### src/rtl/note_tone_gen.sv
// note_tone_gen: debounced eight-note square-wave tone generator
module note_tone_gen #(
  parameter int SETTLE_CYC = 16,
  parameter int DIV_SHIFT = 0
) (
  input  logic       clk,
  input  logic       reset,
  input  logic       en_c,
  input  logic       en_d,
  input  logic       en_e,
  input  logic       en_f,
  input  logic       en_g,
  input  logic       en_a,
  input  logic       en_b,
  input  logic       en_c2,
  output logic       audio,
  output logic       playing,
  output logic [2:0] note_idx,
  output logic       note_start
);
  localparam logic [0:0] IDLE = 1'b0;
  localparam logic [0:0] PLAY = 1'b1;
  localparam logic [7:0] SC = 8'(SETTLE_CYC);
  localparam logic [16:0] BASE [8] = '{17'd95556, 17'd85131, 17'd75843, 17'd71587,
                                       17'd63776, 17'd56818, 17'd50619, 17'd47778};
  logic [7:0] en, en_q, settle;
  logic [2:0] sel;
  logic [16:0] half, cnt;
  logic [0:0] state;
  logic stable, accept, sel_v, load;
  assign en = {en_c2, en_b, en_a, en_g, en_f, en_e, en_d, en_c};
  assign stable = en == en_q;
  assign accept = stable && settle == SC - 8'd1;
  assign sel_v = |en_q;
  assign half = BASE[note_idx] >> DIV_SHIFT;
  assign load = accept && sel_v && (state == IDLE || sel != note_idx);
  // lowest set enable wins
  always_comb begin
    sel = 3'd0;
    for (int i = 7; i >= 0; i--) if (en_q[i]) sel = 3'(i);
  end
  // register enables and count how long the pattern has been unchanged
  always_ff @(posedge clk) begin
    if (reset) begin
      en_q <= '0;
      settle <= '0;
    end else begin
      en_q <= en;
      settle <= !stable ? 8'd0 : settle == SC ? settle : settle + 8'd1;
    end
  end
  // note selection and half-period tone counter
  always_ff @(posedge clk) begin
    if (reset) begin
      state <= IDLE;
      audio <= 1'b0;
      playing <= 1'b0;
      note_idx <= '0;
      note_start <= 1'b0;
      cnt <= '0;
    end else if (load) begin
      state <= PLAY;
      note_idx <= sel;
      cnt <= '0;
      audio <= 1'b1;
      playing <= 1'b1;
      note_start <= 1'b1;
    end else if (accept && !sel_v) begin
      state <= IDLE;
      audio <= 1'b0;
      playing <= 1'b0;
      note_idx <= '0;
      cnt <= '0;
      note_start <= 1'b0;
    end else begin
      note_start <= 1'b0;
      if (state == PLAY) begin
        cnt <= cnt == half - 17'd1 ? 17'd0 : cnt + 17'd1;
        audio <= cnt == half - 17'd1 ? ~audio : audio;
      end else begin
        cnt <= '0;
        audio <= 1'b0;
      end
    end
  end
endmodule

### config.mk
export PLATFORM = ihp-sg13g2
export DESIGN_NAME = note_tone_gen
export DESIGN_NICKNAME = d
export VERILOG_FILES = /design/src/rtl/note_tone_gen.sv
export SDC_FILE = /design/constraint.sdc
export NUM_CORES = 1
export LEC_CHECK = 0
export ABC_AREA = 1
export BUFFER_PORTS_ARGS = -buffer_cell sg13g2_buf_2
export CAP_MARGIN = 0
export CORE_ASPECT_RATIO = 0.5
export CORE_MARGIN = 25
export CORE_UTILIZATION = 50
export CTS_CLUSTER_DIAMETER = 200
export DETAILED_ROUTE_END_ITERATION = 10
export PLACE_DENSITY = 0.82
export SYNTH_ARGS = -nofsm -noshare
export SYNTH_HDL_FRONTEND = slang
export SYNTH_SLANG_ARGS = --single-unit
### constraint.sdc
create_clock -name clk -period 2.6 [get_ports clk]
set_clock_uncertainty 0.15 [all_clocks]
set_input_delay 0.26 -clock clk [delete_from_list [all_inputs] [get_ports clk]]
set_output_delay 0.26 -clock clk [all_outputs]
set_load 0.01 [all_outputs]
==> results of run 1 <==
-- metal layers --
| metal | track usage [%] | wire length (um) |
|---|---|---|
| Metal5 | 0 | 0 |
| Metal3 | 7.02 | 2450 |
| Metal4 | 0 | 233 |
| Metal2 | 12.4 | 3560 |
-- stage by stage --
step | instances | util (%) | hold slack [ns] | power (mW)
finish | 341 | 59.3 | 0.0494 | 1.12
global route | 341 | 59.3 | 0.0243 | 1.16
CTS | 341 | 59.3 | 0.0326 | 1.13
detailed placement | 331 | 57.5 | 0.112 | 0.866
global placement | 331 | 57.5 | 0.107 | 0.864
floorplan | 317 | - | 0.0956 | 0.855
-- power by group --
| group | internal (mW) | switching [mW] |
|---|---|---|
| Sequential | 0.816 | 0.00358 |
| Clock | 0.128 | 0.130 |
| Combinational | 0.0159 | 0.0225 |
| Total | 0.959 | 0.157 |
-- critical path, stage by stage, from the launching register on --
cell      delay, ns
dfrbpq_1       0.21
buf_1          0.18
nand2_1        0.19
nand2_1        0.12
nand2_1        0.08
xnor2_1        0.10
o21ai_1        0.05
nor2_1         0.06
a21oi_1        0.12
nand3_1        0.26
buf_1          0.20
nor3_1         0.11
-- cells in the final DEF, fill, tap and decap left out, types with 12 or more instances in the layout --
master,count
a21oi_1,14
buf_2,15
dfrbpq_1,39
inv_1,37
nand2_1,40
nand3_1,12
nor2_1,40
nor3_1,21
o21ai_1,15
tiehi,39
-- area by class of cell --
cell class,instances,area share (%)
tie cells,39,6.27
multi-input cells,196,40.0
flip-flops and latches,39,42.3
repair buffers,19,3.66
clock inverters,1,0.121
clock buffers,9,2.90
inverters,38,4.74
-- worst max path at each step --
| stage | end | slack, ns | depth (start not counted) |
|---|---|---|---|
| 2_1_floorplan | cnt[13] | 1.06 | 13 |
| 3_3_place_gp | cnt[1] | 0.81 | 11 |
| 3_5_place_dp | cnt[3] | 0.71 | 11 |
| 4_1_cts | cnt[3] | 0.65 | 11 |
| 5_1_grt | cnt[6] | 0.44 | 11 |
| 6_report | cnt[1] | 0.63 | 11 |
-- cell families after synthesis --
logic type                count (synthesis)
and+or+nand+nor                         145
buffers and inverters                    43
DFF                                      39
AOI/OAI and AO/OA                        31
xor gates and xnor gates                 20
other                                     1
-- state kept, by name, summed over array words and instances (netlist names) --
register	cells
cnt	17
note_idx	3
en_q	8
note_start	1
settle	8
state	1
audio	1
==> results.tsv, run 1 <==
metric	value	unit
synthMuxAreaShare	0	%
rsz0062_at_grt	false	
grt_pass1_vias	1900	
synth_commonest_cells	40 x nand2_1, 40 x nor2_1, 39 x dfrbpq_1	
whs_endpoint	en_q[4]	
crit_path_start_kind	register	
yosys.area_share.simple	30.8	%
ys_warn_count	1	
p_per_area	247	nW/um^2
fp.dieH	113	um
drt_wl_total	6240	um
core	7610	um^2
r2r_slack	0.63	ns
cp_max_fo	8	
maxCapViolCount	0	
power.leakage	204	nW
multi_input_area	1800	um^2
firstDrtPassIters	4	
min_path_type	primary input to register	
hold_violations	0	
drtIter0Drc	122	
synth-xor-area-share	7.29	%
cts_setup_buffers	0	
cts_buffer_depth	2	
ios	16	
worst_slew_pin_slew	0.256	ns
startpoint	note_idx[0]	
required	2.54	ns
root_buffer	buf_4	
ctsResizeCount	0	
hpwl	5060	um
synth_comb_area_leader	simple AND/OR/NAND/NOR gates	
n_tap_cell	0	
wl_per_cell	18.3	um
synth_cell_types	27	
maxSlewHeadroom	89.8	%
worstSkewPairLatency	0.23	ns
tns	0	ns
fp.dieW	176	um
numCtsBuffers	9	
grt_max_degree	9	
postRouteAntennaNets	0	
dieArea	19900	um^2
num_rows	16	
synthToLayoutAreaGrowth	13.3	%
grt_pass1_wl	10800	um
clk_pin_slew	0.05	ns
via_per_inst	5.50	
period_share	75.8	%
ys.flop_type	dfrbpq_1	
gp_congestion	0.459	
tritoncts	done	
ys_ff_latch	39	
arrival	1.91	ns
ys_seq_area_share	48.0	%
worstSetupPathType	register to register	
synth_compound_area_share	7.15	%
portBuffers	15	
design_area	4510	um^2
diodes	0	
worst_hold_startpoint	en_g	
placed_cell_area	4380	um^2
worst-r2r-cell-count	11	
route.detailed.drc	0	
drv_fanout	0	
max_freq	508	MHz
syn_area	3980	um^2
cts_sinks	39	
synthCells	279	
fin_nets	352	
n_fill_cell	435	
antenna_found_initial	0	
num_vias	1874	
h-tree-depth	3	
layout_setup_ws	0.630	ns
yosysTopAreaCell	dfrbpq_1	
grt_overflow	0	
setup_viol_count_final	0	
rr_startpoint	note_idx[0]	
report.final.slew_viol_count	0	
hold_buffers	0	
r2r_end	cnt[1]	
end_kind	register	
fin_crit	1.97	ns
vdd_drop_max	2.30	mV
outcome	finished clean	
netlist_top_cells_area	dfrbpq_1 48%, nand2_1 7.3%, nor2_1 7.3%	
syn_avg_cell_area	14.3	um^2
dp_worst_setup_slack	0.709	ns
hold_depth	2	
seqCellArea	1910	um^2
grt.total_usage	4.67	%
netlist.area_leader.share	48.0	%
initial_core_util	52.4	%
drive_gt1_share	9.09	%
No activity file was read; power rests on OpenSTA's default activity.
==> run 2: changes to the inputs <==
PLACE_DENSITY = 0.84   (was 0.82)
clock period = 1.8 ns   (was 2.6 ns; I/O delays follow)
==> run 2 against run 1 <==
Combinational power is 80% higher. Via count is 5.9% higher. First-iteration DRC count is 68% higher. Register-to-register slack worse by 0.52 ns. Non-clock buffer count is 24 higher. Wire length is 6.5% higher. Setup slack worse by 0.52 ns. Power is 45% higher. Sequential power is 44% higher. Clock power is 43% higher. Utilization is 4.1 points higher. Largest power group unchanged.
==> results.tsv, run 2 (synthesis gave the netlist of run 1 again) <==
metric	value	unit
min_path_type	primary input to register	
seqPwrFrac	73.0	%
h-tree-depth	3	
design_area	4830	um^2
switchingPower	0.224	mW
worstSkewPairLatency	0.22	ns
postRouteAntennaNets	0	
clk_pin_slew	0.04	ns
gp_congestion	0.460	
layout_setup_ws	0.111	ns
placed_cell_area	4410	um^2
route.detailed.drc	0	
maxCapViolCount	0	
worstPathCellList	nand2_2 > nor3_2 > nand4_1 > buf_2 > nor3_2 > nand4_1 > nor3_2 > buf_2 > nand4_1 > nand2_1 > nor2b_2	
fp.dieW	176	um
end_kind	register	
outcome	finished clean	
n_tap_cell	0	
core	7610	um^2
via_per_inst	5.44	
worst_slew_pin_slew	0.275	ns
hold_violations	0	
cts_sinks	39	
combPwrFrac	4.3	%
mostFrequentLayoutCell	nor2_1	
p_int	1.40	mW
dp_worst_setup_slack	-0.0145	ns
arrival	1.65	ns
largestRegisters	cnt: 17 flops, en_q: 8 flops, settle: 8 flops	
largest_reg_flops	17	
crit_path_start_kind	register	
vdd_drop_max	3.19	mV
dieArea	19900	um^2
crit_slowest_cell	dfrbpq_2	
required	1.76	ns
grt.total_usage	4.68	%
clkPwrFrac	22.7	%
report.final.slew_viol_count	0	
synthToLayoutAreaGrowth	21.1	%
grt_max_degree	9	
fin_crit	1.69	ns
drtIter0Drc	205	
max_freq	592	MHz
cpPeakStageDelay	0.22	ns
diodes	0	
p_sw_share	13.8	%
layout_common_cells	40 x nor2_1, 39 x tiehi, 38 x nand2_1	
period_share	93.8	%
drive_gt1_share	12.6	%
ios	16	
maxSlewHeadroom	89.0	%
num_rows	16	
drt_wl_total	6650	um
num_vias	1985	
cp_max_fo	4	
regMostFlops	cnt	
fp.dieH	113	um
portBuffers	15	
initial_core_util	52.4	%
tritoncts	done	
p_per_area	336	nW/um^2
hpwl	5190	um
antenna_found_initial	0	
firstDrtPassIters	4	
worstSetupPathType	register to register	
numCtsBuffers	9	
grt_overflow	0	
root_buffer	buf_4	
cts_buffer_depth	2	
fin_nets	376	
grt_pass1_vias	1899	
power.leakage	197	nW
wl_per_cell	18.2	um
setup_viol_count_final	0	
drv_fanout	0	
grt_pass1_wl	10900	um
[run 2: path summary, 6_finish.rpt]
check	start	to	slack [ns]	cells after the start
worst max-delay path	cnt[1]	cnt[16]	0.11	11
worst min-delay path	reset	audio	0.05	4
worst max register to register	cnt[1]	cnt[16]	0.11	11
worst min register to register	settle[0]	settle[0]	0.13	1
[run 2: layer usage]
metal	wire (um)	up-vias	GRT usage, %
Metal1	-	1064	-
Metal2	3760	856	13.2
Metal3	2460	65	6.44
Metal4	428	0	0
Metal5	0	-	0
[run 2: critical path, delay by kind of cell (launching register included)]
kind / cells / cell delay, ns
flops: 1 / 0.22
buf+inv: 2 / 0.24
simple gates: 9 / 0.98
[run 2: repair_timing]
item | in CTS | in global routing
endpoints found under the setup margin | 1 | 23
hold endpoints to repair | 8 | 0
setup buffers | 2 | 11
pin swaps | 2 | 10
hold buffers | 8 | 0
gates resized for setup | 0 | 12
[run 2: power groups by stage]
stage               logic (mW)  clock network [mW]  registers [mW]
floorplan               0.0392                   0            1.20
global placement        0.0519                   0            1.20
detailed placement      0.0537                   0            1.20
CTS                     0.0640               0.374            1.18
global route            0.0778               0.410            1.18
finish                  0.0693               0.368            1.18
[run 2: stage by stage]
step                cells  hold WS [ns]  total power [mW]  TNS (ns)  utilization (%)
CTS                   354        0.0427              1.62         0             61.6
global placement      334         0.107              1.25         0             57.9
global route          365        0.0453              1.67   -0.0242             63.5
floorplan             317        0.0956              1.24         0                -
detailed placement    334         0.117              1.25   -0.0145             57.9
finish                365        0.0526              1.62         0             63.5
[run 2: area by class of cell]
| class | instances | area, um^2 |
|---|---|---|
| repair buffers | 43 | 445 |
| flip-flops and latches | 39 | 1920 |
| tie cells | 39 | 283 |
| fillers | 396 | 2780 |
| multi-input cells | 196 | 1830 |
| clock buffers | 9 | 131 |
| clock inverters | 1 | 5.44 |
| inverters | 38 | 216 |
==> run 3: changes to the inputs <==
ABC_AREA = 0   (was 1)
==> run 3 against run 2 <==
Combinational power rose by 3.6%. Die area rose by 7.7%. Non-clock buffer count did not move. Sequential power barely moved. Power rose by 1.1%. Sequential share of layout area fell by 2.4 points. Global-route usage rose by 0.28 points. Wire length rose by 11%.
==> results.tsv, run 3 <==
metric	value	unit
cp_max_fo	8	
fin_crit	1.70	ns
cpPeakStageDelay	0.36	ns
antenna_found_initial	0	
whs_endpoint	note_start	
drv_fanout	0	
ys_warn_count	1	
syn_area	4470	um^2
synth_commonest_cells	39 x dfrbpq_1, 37 x nor2_1, 22 x xor2_1	
worst_hold_startpoint	reset	
hold_violations	0	
grt_pass1_vias	2132	
tns	0	ns
worstSetupPathType	primary input to register	
syn_avg_cell_area	15.9	um^2
outcome	finished clean	
yosysMostFrequentCell	dfrbpq_1	
worst-r2r-cell-count	7	
worstSkewPairLatency	0.22	ns
crit_slowest_cell	dlygate4sd3_1	
regMostFlops	cnt	
ys_ff_latch	39	
crit_path_start_kind	primary input	
dp_worst_setup_slack	0.0621	ns
crit_buf_inv	4	
grt_overflow	0	
hpwl	5740	um
arrival	1.66	ns
max_freq	587	MHz
grt_max_degree	9	
synthCells	281	
dp_cells	339	
clk_pin_slew	0.04	ns
n_tap_cell	0	
ys_seq_area_share	42.7	%
wl_per_cell	20.6	um
power	1.64	mW
fp.dieW	184	um
fp.dieH	117	um
netlist.area_leader.share	42.7	%
grt.total_usage	4.96	%
maxCapViolCount	0	
final_cells	359	
dieArea	21500	um^2
netlist_top_cells_area	dfrbpq_1 43%, xor2_1 7.1%, nor2_1 6.0%	
report.final.slew_viol_count	0	
gp_congestion	0.464	
drive_gt1_share	13.9	%
setup_viol_count_final	0	
layout_common_cells	39 x tiehi, 38 x dfrbpq_1, 37 x nor2_1	
initial_core_util	52.3	%
rr_startpoint	cnt[0]	
vdd_drop_max	2.37	mV
r2r_slack	0.1	ns
layout_setup_ws	0.0967	ns
required	1.75	ns
via_per_inst	5.88	
end_kind	register	
worst_slew_pin_slew	0.186	ns
largest_reg_flops	17	
tritoncts	done	
synthToLayoutAreaGrowth	14.7	%
core	8540	um^2
cts_buffer_depth	2	
root_buffer	buf_4	
yosysTopAreaCell	dfrbpq_1	
crit_path_frequent_cell	buf_2	
num_rows	17	
postRouteAntennaNets	0	
drtIter0Drc	216	
ios	16	
portBuffers	15	
rsz0062_at_grt	false	
power.leakage	238	nW
hold_depth	3	
p_per_area	319	nW/um^2
r2r_end	cnt[16]	
hold_slack	0.0371	ns
h-tree-depth	3	
period_share	94.6	%
cts_sinks	39	
diodes	0	
num_vias	2112	
grt_pass1_wl	12700	um
maxSlewHeadroom	92.6	%
largestRegisters	cnt: 17 flops, en_q: 8 flops, settle: 8 flops	
firstDrtPassIters	4	
crit_family	buffers and inverters	
worstPathCellList	dlygate4sd3_1 > buf_2 > xor2_1 > nor4_2 > nand4_1 > buf_1 > a21o_2 > nand3_1 > buf_2 > nor2_1	
synth_cell_types	36	
drt_wl_total	7400	um
wl_metal2	4140	um
wl_metal3	2850	um
mostFrequentLayoutCell	tiehi	
ys.flop_type	dfrbpq_1	
fin_nets	370	
wl_metal4	402	um
numCtsBuffers	9	
min_path_type	primary input to register	
n_fill_cell	445	
route.detailed.drc	0	
run 3: cell count changes in the layout (fill, tap and decap cells not counted), moves of 5 or more:
| cell | change |
|---|---|
| a21o_1 | +5 |
| nor2_2 | +5 |
| xor2_1 | +11 |
| inv_1 | -26 |
| nand4_1 | +8 |
| nor3_1 | -15 |
| nand2_1 | -18 |
| nor2b_1 | +5 |
run 3: how the worst max path moves through the flow:
stage                start       to  slack (ns)  cells after the start
2_1_floorplan       cnt[1]  cnt[16]        0.33                      7
3_3_place_gp   note_idx[2]   cnt[0]        0.13                      9
3_5_place_dp   note_idx[2]   cnt[5]        0.06                     10
4_1_cts               en_e  cnt[15]       0.007                     10
5_1_grt        note_idx[1]   cnt[5]       0.009                      9
6_report              en_a   cnt[3]         0.1                     10
run 3: worst min-delay path: stages:
cell,delay (ns)
buf_2,0.07
nand3b_1,0.09
inv_1,0.03
run 3: cell type report:
type	instances	area [um^2]	share of cell area [%]
clock buffers	9	131	2.55
clock inverters	1	5.44	0.106
inverters	10	56.2	1.10
multi-input cells	218	2300	44.8
flip-flops and latches	39	1910	37.3
tie cells	39	283	5.52
repair buffers	43	446	8.70
run 3: repair_timing:
action | 4_1_cts | 5_1_grt
endpoints found under the setup margin | 0 | 18
setup buffers | 0 | 2
hold endpoints to repair | 8 | 0
gates resized for setup | 0 | 10
hold buffers | 8 | 0
run 3: logic make-up after synthesis:
group                  after synthesis  share of synthesized area [%]
flip-flops                          39                           42.7
AND/OR/NAND/NOR                    143                           29.7
AO/OA/AOI/OAI                       36                           8.27
buffers and inverters               23                           6.21
XOR/XNOR                            35                           11.4
multiplexers                         4                           1.62
other                                1                          0.162
run 3: where the power goes:
group | internal [mW] | switching [mW]
Sequential | 1.18 | 0.00815
Combinational | 0.0366 | 0.0351
Clock | 0.185 | 0.196
Total | 1.40 | 0.239
run 3: stage by stage:
stage / cell area, um^2 / util [%]
finish: 5130 / 60.1
global route: 5130 / 60.1
CTS: 5080 / 59.5
detailed placement: 4810 / 56.3
global placement: 4810 / 56.3
floorplan: 4750 / -
run 3: per-layer routing:
| layer | up-vias | GRT usage [%] | part of all wire [%] |
|---|---|---|---|
| Metal1 | 1104 | - | - |
| Metal2 | 916 | 13.3 | 56 |
| Metal3 | 92 | 7.09 | 39 |
| Metal4 | 0 | 0.166 | 5.4 |
| Metal5 | - | 0 | 0 |
